`src/rtl/sram_pkg.sv`:
```
// Shared sizing constants and the address range check for the 32x8 scratch memory.
package sram_pkg;

  localparam int SRAM_DATA_W = 8;
  localparam int SRAM_DEPTH  = 32;
  localparam int SRAM_ADDR_W = 8;
  localparam int SRAM_IDX_W  = $clog2(SRAM_DEPTH);

  // True when the address does not name a real word. Any set bit above the
  // index field counts, so high addresses never alias onto low words.
  function automatic logic sram_out_of_range(input logic [SRAM_ADDR_W-1:0] addr);
    return addr >= SRAM_ADDR_W'(SRAM_DEPTH);
  endfunction

endpackage

```
`src/rtl/sram_array.sv`:
```
// Register array with one write port and one registered read port; the whole
// array and the read register are cleared by a synchronous reset.
module sram_array #(
  parameter int DATA_W = 8,
  parameter int DEPTH  = 32,
  parameter int IDX_W  = $clog2(DEPTH)
) (
  input  logic              clk,
  input  logic              rst,
  input  logic              we,
  input  logic [IDX_W-1:0]  waddr,
  input  logic [DATA_W-1:0] wdata,
  input  logic              re,
  input  logic [IDX_W-1:0]  raddr,
  input  logic              rzero,
  output logic [DATA_W-1:0] rdata
);

  logic [DATA_W-1:0] mem_q [DEPTH];
  logic [DATA_W-1:0] rdata_q;

  // Storage: clear every word on reset, otherwise apply the write port.
  always_ff @(posedge clk) begin
    if (rst) begin
      for (int i = 0; i < DEPTH; i++) begin
        mem_q[i] <= '0;
      end
    end else if (we) begin
      mem_q[waddr] <= wdata;
    end
  end

  // Read register: samples the pre-write contents, so a same-cycle read of the
  // word being written returns the old value. Holds when no read is issued.
  always_ff @(posedge clk) begin
    if (rst) begin
      rdata_q <= '0;
    end else if (re) begin
      rdata_q <= rzero ? '0 : mem_q[raddr];
    end
  end

  assign rdata = rdata_q;

endmodule

```
`src/rtl/sram_32x8.sv`:
```
// 32x8 scratch memory: request decoding, address range check and done strobes
// around the storage array.
module sram_32x8
  import sram_pkg::*;
#(
  parameter int DATA_W = SRAM_DATA_W,
  parameter int DEPTH  = SRAM_DEPTH,
  parameter int ADDR_W = SRAM_ADDR_W
) (
  input  logic              clk,
  input  logic              rst,
  input  logic              read,
  input  logic              write,
  input  logic [DATA_W-1:0] wr_data,
  input  logic [ADDR_W-1:0] write_addr,
  input  logic [ADDR_W-1:0] read_addr,
  output logic [DATA_W-1:0] rd_data,
  output logic              wr_done,
  output logic              rd_done
);

  localparam int IDX_W = $clog2(DEPTH);

  logic wr_oor;
  logic rd_oor;
  logic wr_done_d, wr_done_q;
  logic rd_done_d, rd_done_q;

  assign wr_oor = sram_out_of_range(write_addr);
  assign rd_oor = sram_out_of_range(read_addr);

  // Out-of-range writes are suppressed at the array but still acknowledged;
  // out-of-range reads are forced to return zero.
  sram_array #(
    .DATA_W (DATA_W),
    .DEPTH  (DEPTH),
    .IDX_W  (IDX_W)
  ) u_array (
    .clk   (clk),
    .rst   (rst),
    .we    (write & ~wr_oor),
    .waddr (write_addr[IDX_W-1:0]),
    .wdata (wr_data),
    .re    (read),
    .raddr (read_addr[IDX_W-1:0]),
    .rzero (rd_oor),
    .rdata (rd_data)
  );

  // Every sampled request is acknowledged one cycle later, regardless of range.
  always_comb begin
    wr_done_d = write;
    rd_done_d = read;
  end

  // Done-strobe registers; reset drops any request sampled with it.
  always_ff @(posedge clk) begin
    if (rst) begin
      wr_done_q <= 1'b0;
      rd_done_q <= 1'b0;
    end else begin
      wr_done_q <= wr_done_d;
      rd_done_q <= rd_done_d;
    end
  end

  assign wr_done = wr_done_q;
  assign rd_done = rd_done_q;

endmodule

```
`config.mk`:
```
export PLATFORM = ihp-sg13g2
export DESIGN_NAME = sram_32x8
export DESIGN_NICKNAME = d
export VERILOG_FILES = /design/src/rtl/sram_pkg.sv /design/src/rtl/sram_array.sv /design/src/rtl/sram_32x8.sv
export SDC_FILE = /design/constraint.sdc
export NUM_CORES = 1
export LEC_CHECK = 0
export ABC_AREA = 0
export CAP_MARGIN = 10
export CORE_MARGIN = 22
export CORE_UTILIZATION = 39
export DETAILED_ROUTE_END_ITERATION = 10
export DONT_BUFFER_PORTS = 1
export GPL_TIMING_DRIVEN = 0
export SLEW_MARGIN = 25
export SYNTH_ARGS = -nofsm -noshare
export SYNTH_HDL_FRONTEND = slang
export SYNTH_SLANG_ARGS = --single-unit
```
`constraint.sdc`:
```
create_clock -name clk -period 1.8 [get_ports clk]
set_input_delay 0.27 -clock clk [delete_from_list [all_inputs] [get_ports clk]]
set_output_delay 0.27 -clock clk [all_outputs]
set_load 0.01 [all_outputs]
```
==> parameters.txt, run 1 <==
Parameter                              Value

Run status
  Status    finished clean

Synth
  Ys flop type    dfrbpq_1
  Cell types with the largest area share after synthesis    dfrbpq_1 (51%), mux2_1 (20%), mux4_1 (9.6%)
  Yosys warning total    1
  Cell type contributing the most total cell area after synthesis    dfrbpq_1
  Most common library cells after synthesis    mux2_1 (273), nor2b_1 (267), dfrbpq_1 (266), buf_1 (75), mux4_1 (64)
  Netlist area before placement    25400 um2
  Part of the Yosys area used for sequential elements    0.513
  Synthesized-area fraction occupied by ao, oa, aoi and oai cells    0.0105
  Simple-Gate Fraction of Synth Area    0.133
  Post-synthesis instance total    1136
  Area fraction of the dominant cell type after synthesis    0.513
  Multiplexer share of the synthesized area    0.291
  Dominant combinational cell family by area after synthesis    multiplexers
  Number of register bits inferred by synthesis    266
  XOR/XNOR Fraction of Synth Area    0
  Most frequently used cell type in the post-synthesis netlist    mux2_1
  Number of distinct library cells after synthesis    30
  Post-Syn Area per Cell    22.3 um2

Min path
  Hold Crit Class    primary input to flip-flop
  Number of cells on the worst hold path    1
  End of the worst hold path    wr_done
  Launch point of the worst hold path    write

Global routing
  Largest net degree at the start of global routing    9
  Final global-route overflow total    0
  Global-route wire length before repair    83900 um
  Overall track demand over capacity in global routing    0.0862
  Number of antenna violations at the first check in global routing    0
  Number of global-route vias before repair    9888

Drt
  Detail Route Metal3 WL    26900 um
  Initial DRT Pass Iterations    4
  Count of antenna-violating nets left after detailed routing    0
  Average vias per placed instance    6.13
  Sum of routed wire segments on Metal2    31200 um
  Routed wirelength normalized by instance count    38.9 um
  Total via count after detailed routing    9345
  Wire length reported by the detailed router    59400 um
  Metal4 wire length    1260 um
  DRC Markers    0
  Initial DRC count    432

Floorplan
  Area of the core    64600 um2
  Number of I/O pins    38
  Overall die area    89500 um2
  Die height    299 um
  Initial Util    0.393
  TAP cells    0
  Horizontal die dimension    299 um
  Number of placement rows    67

Timing
  Time the final worst path needs with I/O delays and setup    1.78 ns
  Final Slew Violations    0
  Setup TNS after final layout    0 ns
  Worst Tran Pin Value    0.468 ns
  Highest attainable clock frequency    563 MHz
  Hold Worst Slack    0.0919 ns
  Ratio of final minimum period to clock period    0.987
  Worst setup skew after layout    0.0179 ns
  Max-Slew Margin vs Limit    0.813
  Final setup violation count    0
  Unrepaired setup endpoints after global routing    false
  Number of max-fanout violations in the final report    0
  Number of hold violations in the final report    0

CTS
  Number of clock sinks    266
  Clk Tree Root Cell    buf_8
  Maximum buffer depth of the clock tree    3
  Hold Buf Count CTS    0
  Clock tree from TritonCTS    done
  CTS H-Tree Depth    3
  Clock transition at the registers of the reported paths    0.02 ns
  Insertion delay to the later sink of the worst-skew pair    0.32 ns
  Number of buffers inserted during clock tree synthesis    43

Worst setup path
  Ordered list of cells on the worst path    buf_4 > buf_4 > buf_4 > buf_8 > buf_2 > buf_4 > mux4_1 > a221oi_1 > a221oi_1 > a21o_1
  Most numerous cell on the critical path    buf_4
  Crit path launch type    primary input
  Crit Path Class    primary input to flip-flop
  Delay-heaviest family, CP    buffers and inverters
  Worst R2R Setup Slack    0.64 ns
  Number of buffers and inverters on the critical path    6
  Crit path largest cell delay    0.27 ns
  Critical-path cell with the highest stage delay    a221oi_1
  Critical R2R Launch    u_array.mem_q[28][3]
  Count of cells along the worst register-to-register path    4
  Reg2reg end    u_array.rdata[3]
  CP max FO    8
  WP data arrival    1.97 ns
  Required time at the worst-slack endpoint    1.99 ns
  Type of destination of the critical path    flip-flop

Power and ir drop
  Power density normalized to cell area    474 nW/um2
  Leakage power summed over all cells    2340 nW
  Sequential Power Share    0.564
  Share of total power consumed by net switching    0.161
  Switching power total    0.00229 W
  Portion of total power attributed to combinational logic    0.045
  Power Total    0.0142 W
  Share of power burned in the clock network    0.391
  Power Internal    0.0119 W
  Worst supply voltage drop on vdd    8250 uV

Placed design
  Port Buf Inserts    0
  Total half-perimeter wirelength after legalization and detailed placement    45900 um
  Cell count after placement    1475
  Post-place instance area    27800 um2
  Placer's final routability congestion estimate    0.479

Layout
  Post-layout instance count excluding filler cells    1525
  Signed area change from the synthesized netlist to the final layout    18.1%
  Number of antenna diodes    0
  Nets    1548
  Fraction of final layout cells with drive strength greater than 1    0.0800
  Final non-filler cell area    30000 um2

Job
  Count of max-cap constraint violations    0
## flip-flops by register name (all words and copies together) (netlist names)
signal and count:
rd_done 1, u_array.mem_q 256, u_array.rdata 8, wr_done 1
## power by group through the flow
| stage | Clock (W) | Combinational [W] | Sequential, W |
|---|---|---|---|
| 2_1_floorplan | 0 | 0.000402 | 0.00809 |
| 3_5_place_dp | 0 | 0.000622 | 0.00809 |
| 6_report | 0.00555 | 0.000639 | 0.00802 |
| 3_3_place_gp | 0 | 0.000560 | 0.00809 |
| 4_1_cts | 0.00555 | 0.000623 | 0.00802 |
| 5_1_grt | 0.00577 | 0.000682 | 0.00802 |
## area by class of cell
| cell class | count | area [um2] |
|---|---|---|
| fillers | 3611 | 34600 |
| multi-input cells | 735 | 11000 |
| inverters | 6 | 32.7 |
| flip-flops and latches | 266 | 13000 |
| tie cells | 266 | 1930 |
| clock buffers | 50 | 2070 |
| plain buffers | 128 | 1270 |
| repair buffers | 74 | 599 |
## through the flow
step                      worst slack (ns)   util
after floorplan                      0.456      -
after global placement             -0.0632  0.423
after detailed placement             -1.13  0.431
after CTS                          -0.0343  0.464
after global routing                0.0200  0.464
final                               0.0233  0.464
## repair_timing
item | CTS | global route
pin swaps | 0 | 2
setup endpoints to repair | 8 | 7
gates cloned | 0 | 0
resized for setup | 11 | 8
setup buffers | 0 | 0
## worst register-to-register path: stages, from the launching register on
cell      delay (ns)
dfrbpq_1        0.17
mux4_1          0.23
a221oi_1        0.27
a221oi_1        0.22
a21o_1          0.15
## metal layers
metal   vias to the layer above  global-route usage  share of wire
Metal1                     4717                   -              -
Metal2                     4457               0.211           0.53
Metal3                      169               0.141           0.45
Metal4                        2            0.000192          0.021
Metal5                        -                   0        0.00042
## cells by family after synthesis
family                 after synthesis
other                                1
and+or+nand+nor                    373
AOI/OAI and AO/OA                   25
buffers and inverters              134
muxes                              337
DFF                                266
## placed cells by master (no fill, tap or decap), types with 2 or more instances in the layout
cell type / netlist / final
nand3b_1: 2 / 2
dfrbpq_1: 266 / 266
a221oi_1: 5 / 5
or2_1: 3 / 3
nand3_1: 6 / 6
a21oi_1: 8 / 7
inv_1: 6 / 6
nor2_2: 3 / 3
tiehi: 1 / 266
nor3_1: 9 / 9
nor2_1: 29 / 29
nand2b_1: 15 / 15
buf_1: 75 / 138
nor2b_1: 267 / 267
buf_16: 0 / 41
nor4_1: 12 / 12
buf_4: 21 / 26
a21o_1: 3 / 3
buf_2: 23 / 28
and3_1: 3 / 3
buf_8: 9 / 19
nor3_2: 2 / 2
mux4_1: 64 / 64
nand2_1: 18 / 18
o21ai_1: 8 / 8
mux2_1: 273 / 273
## worst max path at each step
stage / startpoint / endpoint / slack, ns / cells past startpoint
after global routing: read_addr[0] / u_array.rdata[5] / 0.02 / 11
after detailed placement: read_addr[2] / u_array.rdata[3] / -1.13 / 10
after global placement: read_addr[2] / u_array.rdata[3] / -0.06 / 7
final: read_addr[2] / u_array.rdata[3] / 0.02 / 10
after CTS: read_addr[2] / u_array.rdata[3] / -0.03 / 10
after floorplan: read_addr[2] / u_array.rdata[3] / 0.46 / 6
(Power assumes the default switching activity.)
==> run 2, diff against run 1 <==
--- a/config.mk
+++ b/config.mk
@@ -10,6 +10,6 @@
 export CORE_MARGIN = 22
-export CORE_UTILIZATION = 39
+export CORE_UTILIZATION = 50
 export DETAILED_ROUTE_END_ITERATION = 10
 export DONT_BUFFER_PORTS = 1
-export GPL_TIMING_DRIVEN = 0
+export PLACE_DENSITY = 0.68
 export SLEW_MARGIN = 25
==> constraint.sdc (replaced) <==
create_clock -name clk -period 1.8 [get_ports clk]
set_input_delay 0.18 -clock clk [delete_from_list [all_inputs] [get_ports clk]]
set_output_delay 0.18 -clock clk [all_outputs]
set_load 0.01 [all_outputs]
==> run 2 against run 1 <==
The run now ends with hold timing unresolved. Register-to-register slack got worse by 0.03 ns. Worst setup slack improved by 0.59 ns. Maximum frequency rose by 50%. Clock skew fell by 0.011 ns. Via count fell by 11%. Global-route usage fell by 0.32 points. Largest cell class unchanged. Highest routed layer unchanged. Clock power fell by 0.9%. Critical path depth fell by 6. Combinational power fell by 51%.
==> parameters.txt, run 2 (synthesis gave the netlist of run 1 again) <==
Parameter                              Value

Run status
  Status    finished with violations
  Violated checks    hold timing

Drt
  Detail Route Metal3 WL    20800 um (-22%)
  DRC Markers    0 (unchanged)
  Metal4 wire length    415 um (-67%)
  Initial DRT Pass Iterations    4 (unchanged)
  Wire length reported by the detailed router    47000 um (-21%)
  Sum of routed wire segments on Metal2    25700 um (-18%)
  Average vias per placed instance    6.07 (-1.0%)
  Routed wirelength normalized by instance count    34.1 um (-12%)
  Initial DRC count    482 (+12%)
  Count of antenna-violating nets left after detailed routing    0 (unchanged)
  Total via count after detailed routing    8353 (-11%)

Timing
  Worst setup skew after layout    0.00697 ns (-0.0109 ns)
  Ratio of final minimum period to clock period    0.660 (-0.327)
  Final setup violation count    0 (unchanged)
  Max-Slew Margin vs Limit    0.841 (+0.0276)
  Unrepaired setup endpoints after global routing    false
  Worst Tran Pin Value    0.399 ns (-0.0691 ns)
  Number of hold violations in the final report    1 (+1)
  Time the final worst path needs with I/O delays and setup    1.19 ns (-0.589 ns)
  Number of max-fanout violations in the final report    0 (unchanged)
  Setup TNS after final layout    0 ns (unchanged)
  Final Slew Violations    0 (unchanged)
  Highest attainable clock frequency    842 MHz (+50%)
  Hold Worst Slack    -0.00626 ns (-0.0982 ns)
  Setup slack after layout    0.612 ns (+0.589 ns)

Worst setup path
  Count of cells along the worst register-to-register path    4 (unchanged)
  Worst R2R Setup Slack    0.61 ns (-0.03 ns)
  Reg2reg end    u_array.rdata[3]
  Critical-path cell with the highest stage delay    a221oi_1
  Crit Path Class    flip-flop to flip-flop
  Ordered list of cells on the worst path    mux4_1 > a221oi_1 > a221oi_1 > a21o_1
  Critical R2R Launch    u_array.mem_q[22][3]
  WP data arrival    1.38 ns (-0.59 ns)
  Type of destination of the critical path    flip-flop
  Most numerous cell on the critical path    a221oi_1
  Crit path launch type    flip-flop
  Required time at the worst-slack endpoint    1.99 ns (about the same)
  CP max FO    2 (-6)
  Crit path largest cell delay    0.36 ns (+0.09 ns)

Placed design
  Total half-perimeter wirelength after legalization and detailed placement    28800 um (-37%)
  Placer's final routability congestion estimate    0.470 (-1.8%)
  Cell count after placement    1305 (-12%)
  Port Buf Inserts    0 (unchanged)
  Worst setup slack before clock tree synthesis    0.251 ns (+1.38 ns)

CTS
  Clk Tree Root Cell    buf_8
  PostCTS Resize Cnt    0 (-11)
  Number of clock sinks    266 (unchanged)
  CTS H-Tree Depth    3 (unchanged)
  Hold Buf Count CTS    5 (+5)
  Post-CTS setup-driven buffer insertion count    0 (unchanged)
  Clock transition at the registers of the reported paths    0.03 ns (about the same)
  Clock tree from TritonCTS    done
  Insertion delay to the later sink of the worst-skew pair    0.30 ns (-0.02 ns)
  Maximum buffer depth of the clock tree    3 (unchanged)
  Number of buffers inserted during clock tree synthesis    43 (unchanged)

Min path
  Hold Crit Class    primary input to flip-flop
  Number of cells on the worst hold path    1 (unchanged)
  Launch point of the worst hold path    rst
  End of the worst hold path    wr_done

Layout
  Most used cells in the layout excluding fill and tap cells    mux2_1 (273), nor2b_1 (267), dfrbpq_1 (266), tiehi (266), mux4_1 (64)
  Signed area change from the synthesized netlist to the final layout    13.2%
  Post-layout instance count excluding filler cells    1377 (-9.7%)
  Layout fillers    2495 (-31%)
  Flip-flop count of the largest register, all copies and words added    256 (unchanged)
  Commonest non-fill, non-tap cell in the layout    mux2_1
  Register name with the most flops    u_array.mem_q
  Number of antenna diodes    0 (unchanged)
  Fraction of final layout cells with drive strength greater than 1    0.0588 (-0.0212)
  Nets    1400 (-9.6%)

Power and ir drop
  Switching power total    0.00196 W (-15%)
  Sequential Power Share    0.580 (+0.016)
  Share of power burned in the clock network    0.397 (+0.006)
  Power density normalized to cell area    481 nW/um2 (+1.5%)
  Portion of total power attributed to combinational logic    0.023 (-0.022)
  Leakage power summed over all cells    1520 nW (-35%)
  Power Total    0.0138 W (-2.7%)
  Power Internal    0.0119 W (-0.40%)
  Worst supply voltage drop on vdd    12600 uV (+53%)
  Share of total power consumed by net switching    0.141 (-0.0196)

Global routing
  Overall track demand over capacity in global routing    0.0830 (-0.00318)
  Final global-route overflow total    0 (unchanged)
  Global-route wire length before repair    68400 um (-18%)
  Number of antenna violations at the first check in global routing    0 (unchanged)
  Number of global-route vias before repair    9031 (-8.7%)
  Largest net degree at the start of global routing    266 (+257)

Floorplan
  Area of the core    50200 um2 (-22%)
  TAP cells    0 (unchanged)
  Number of placement rows    59 (-12%)
  Overall die area    72500 um2 (-19%)
  Initial Util    0.506 (+0.112)
  Die height    269 um (-10%)
  Number of I/O pins    38 (unchanged)
  Horizontal die dimension    269 um (-10%)

Job
  Count of max-cap constraint violations    0 (unchanged)
## run 2: changes by cell type in the layout (fill, tap and decap cells not counted)
cell	before	now
a21oi_1	7	8
buf_2	28	24
a21oi_2	1	0
buf_1	138	8
buf_4	26	0
dlygate4sd3_1	0	22
buf_8	19	9
## run 2: per-stage QoR
step / utilization / cell area (um2)
floorplan: - / 27300
global placement: 0.524 / 26300
detailed placement: 0.524 / 26300
CTS: 0.567 / 28500
global route: 0.572 / 28700
finish: 0.572 / 28700
## run 2: power by group through the flow
stage                     Clock, W  Sequential [W]  Combinational, W
after floorplan                  0         0.00809          0.000402
after global placement           0         0.00809          0.000262
after detailed placement         0         0.00809          0.000264
after CTS                  0.00553         0.00802          0.000272
after global routing       0.00574         0.00802          0.000342
final                      0.00550         0.00802          0.000313
## run 2: worst max-delay path: cells and delay by family, from the launching register on
| kind | cells | cell delay (ns) |
|---|---|---|
| multiplexers | 1 | 0.21 |
| AO/OA/AOI/OAI | 3 | 0.68 |
| flip-flops | 1 | 0.18 |
## run 2: metal layers
metal / vias to the layer above / GRT usage / share of wire
Metal5: - / 0 / 0.000085
Metal4: 2 / 0 / 0.0088
Metal3: 62 / 0.133 / 0.44
Metal2: 3904 / 0.207 / 0.55
Metal1: 4385 / - / -
## run 2: layout make-up
class,instances,area [um2],area share
tie,266,1930,0.0672
timing repair buffer,54,635,0.0221
sequential,266,13000,0.453
multi-input combinational,735,11000,0.384
clock buffer,50,2070,0.0721
inverter,6,32.7,0.00114
## run 2: how the worst max path moves through the flow
stage	start	to	slack, ns	cells after the start
6_report	u_array.mem_q[22][3]	u_array.rdata[3]	0.61	4
5_1_grt	rst	u_array.mem_q[10][1]	0.50	6
4_1_cts	rst	u_array.mem_q[20][2]	0.56	5
3_5_place_dp	rst	u_array.mem_q[20][7]	0.25	5
3_3_place_gp	rst	u_array.mem_q[20][5]	0.29	5
2_1_floorplan	read_addr[2]	u_array.rdata[3]	0.55	6
==> run 3, diff against run 2 <==
clock period = 1.2 ns   (was 1.8 ns; I/O delays follow)
==> run 3 against run 2 <==
The flow still finishes with violations (hold timing). First-iteration DRC count decreased by 3.7%. Clock power increased by 50%. Critical path depth increased by 1. Final area increased by 3.3%. Wire length increased by 7.1%. Count of clock-buffer cells in the layout unchanged. Sequential power increased by 50%. Sequential share of layout area decreased by 1.5 points. Cell count increased by 3.6%. Critical path type unchanged. Utilization increased by 1.9 points. Via count increased by 3.9%.
==> parameters.txt, run 3 (synthesis gave the netlist of run 1 again) <==
Parameter                              Value

Layout
  Number of antenna diodes    0 (unchanged)
  Register name with the most flops    u_array.mem_q
  Layout fillers    2477 (-0.72%)
  Signed area change from the synthesized netlist to the final layout    17.0%
  Most used cells in the layout excluding fill and tap cells    mux2_1 (273), dfrbpq_1 (266), tiehi (266)
  Commonest non-fill, non-tap cell in the layout    mux2_1
  Flip-flop count of the largest register, all copies and words added    256 (unchanged)
  Fraction of final layout cells with drive strength greater than 1    0.0925 (+0.0337)
  Final non-filler cell area    29700 um2 (+3.3%)
  Nets    1450 (+3.6%)

Min path
  Hold Crit Class    primary input to flip-flop
  Launch point of the worst hold path    rst

Timing
  Worst Tran Pin Value    0.392 ns (-0.00709 ns)
  Unrepaired setup endpoints after global routing    true
  Highest attainable clock frequency    869 MHz (+3.2%)
  Number of max-fanout violations in the final report    0 (unchanged)
  Hold Worst Slack    -0.00625 ns (+0.00000597 ns)
  Worst setup skew after layout    0.0115 ns (+0.00458 ns)
  Final setup violation count    0 (unchanged)
  Ratio of final minimum period to clock period    0.959 (+0.299)
  Setup TNS after final layout    0 ns (unchanged)
  Max-Slew Margin vs Limit    0.844 (+0.00283)
  Time the final worst path needs with I/O delays and setup    1.15 ns (-0.0369 ns)
  Number of hold violations in the final report    2 (+1)
  Setup slack after layout    0.0489 ns (-0.563 ns)
  Final Slew Violations    0 (unchanged)

Worst setup path
  Required time at the worst-slack endpoint    1.38 ns (-0.61 ns)
  Crit Path Class    flip-flop to flip-flop
  Delay-heaviest family, CP    multiplexers
  WP data arrival    1.33 ns (-0.05 ns)
  Crit path largest cell delay    0.24 ns (-0.12 ns)
  Crit path from    u_array.mem_q[9][2]
  Ordered list of cells on the worst path    mux4_1 > mux4_1 > nor2_1 > nor3_1 > a21o_1
  Crit path launch type    flip-flop
  Critical-path cell with the highest stage delay    mux4_1
  Number of buffers and inverters on the critical path    0 (unchanged)
  Type of destination of the critical path    flip-flop
  Most numerous cell on the critical path    mux4_1
  CP max FO    2 (unchanged)
  Critical R2R Launch    u_array.mem_q[9][2]

Power and ir drop
  Power density normalized to cell area    703 nW/um2 (+46%)
  Switching power total    0.00306 W (+57%)
  Share of power burned in the clock network    0.395 (-0.002)
  Portion of total power attributed to combinational logic    0.029 (+0.006)
  Power Total    0.0209 W (+51%)
  Power Internal    0.0178 W (+50%)
  Leakage power summed over all cells    1480 nW (-3.0%)
  Share of total power consumed by net switching    0.146 (+0.00514)
  Sequential Power Share    0.576 (-0.004)
  Worst supply voltage drop on vdd    4210 uV (-67%)

Drt
  Initial DRC count    464 (-3.7%)
  Count of antenna-violating nets left after detailed routing    0 (unchanged)
  DRC Markers    0 (unchanged)
  Routed wirelength normalized by instance count    35.3 um (+3.4%)
  Initial DRT Pass Iterations    4 (unchanged)
  Sum of routed wire segments on Metal2    27000 um (+4.9%)
  Total via count after detailed routing    8675 (+3.9%)
  Average vias per placed instance    6.08 (+0.22%)
  Detail Route Metal3 WL    22500 um (+8.0%)
  Metal4 wire length    797 um (+92%)
  Wire length reported by the detailed router    50300 um (+7.1%)

Global routing
  Number of global-route vias before repair    9403 (+4.1%)
  Number of antenna violations at the first check in global routing    1 (+1)
  Final global-route overflow total    0 (unchanged)
  Overall track demand over capacity in global routing    0.0871 (+0.00405)
  Largest net degree at the start of global routing    266 (unchanged)
  Global-route wire length before repair    71500 um (+4.5%)

Floorplan
  Overall die area    72500 um2 (unchanged)
  Initial Util    0.506 (unchanged)
  Area of the core    50200 um2 (unchanged)
  Number of placement rows    59 (unchanged)
  TAP cells    0 (unchanged)
  Number of I/O pins    38 (unchanged)
  Horizontal die dimension    269 um (unchanged)
  Die height    269 um (unchanged)

CTS
  Clock transition at the registers of the reported paths    0.03 ns (about the same)
  Number of buffers inserted during clock tree synthesis    43 (unchanged)
  Clock tree from TritonCTS    done
  Number of clock sinks    266 (unchanged)
  Maximum buffer depth of the clock tree    3 (unchanged)
  CTS H-Tree Depth    3 (unchanged)
  Clk Tree Root Cell    buf_8
  Insertion delay to the later sink of the worst-skew pair    0.31 ns (about the same)

Run status
  Status    finished with violations
  Violated checks    hold timing

Placed design
  Post-place instance area    26900 um2 (+2.3%)
  Total half-perimeter wirelength after legalization and detailed placement    29000 um (+0.68%)
  Worst setup slack before clock tree synthesis    -0.234 ns (-0.484 ns)
  Placer's final routability congestion estimate    0.470 (about the same)
  Port Buf Inserts    0 (unchanged)

Job
  Count of max-cap constraint violations    0 (unchanged)
[run 3: changes by cell type in the layout (fill, tap and decap cells not counted), sizes merged]
cell,change
buf,+57
dlygate4sd3,-9
dlygate4sd2,+2
[run 3: power by group through the flow]
| stage | clock network (W) | logic (W) | registers [W] |
|---|---|---|---|
| 5_1_grt | 0.00861 | 0.000664 | 0.0120 |
| 3_3_place_gp | 0 | 0.000403 | 0.0121 |
| 4_1_cts | 0.00829 | 0.000548 | 0.0120 |
| 2_1_floorplan | 0 | 0.000603 | 0.0121 |
| 6_report | 0.00825 | 0.000602 | 0.0120 |
| 3_5_place_dp | 0 | 0.000402 | 0.0121 |
[run 3: path summary, 6_finish.rpt]
check                         to  slack [ns]  cells past startpoint
min reg2reg     u_array.rdata[6]        0.32                      2
max reg2reg     u_array.rdata[2]        0.05                      5
min          u_array.mem_q[8][4]      -0.006                      2
max             u_array.rdata[2]        0.05                      5
[run 3: routing by layer]
metal | share of wire | track usage
Metal2 | 0.54 | 0.213
Metal3 | 0.45 | 0.141
Metal4 | 0.016 | 0.00173
Metal5 | 0.00072 | 0
[run 3: per-stage QoR]
step,instances,util
2_1_floorplan,1401,-
4_1_cts,1386,0.582
6_report,1427,0.592
3_3_place_gp,1321,0.536
5_1_grt,1427,0.592
3_5_place_dp,1321,0.536
[run 3: cell type report]
cell class,count,area (um2),area share
clock buffers,50,2070,0.0698
inverters,6,32.7,0.00110
multi-input cells,735,11100,0.375
flip-flops and latches,266,13000,0.439
tie cells,266,1930,0.0650
repair buffers,104,1510,0.0507
[run 3: timing repair]
item	in CTS	in global routing
setup buffers	0	5
hold buffers	15	0
endpoints found under the hold margin	227	0
gates resized for setup	0	40
setup endpoints to repair	0	246
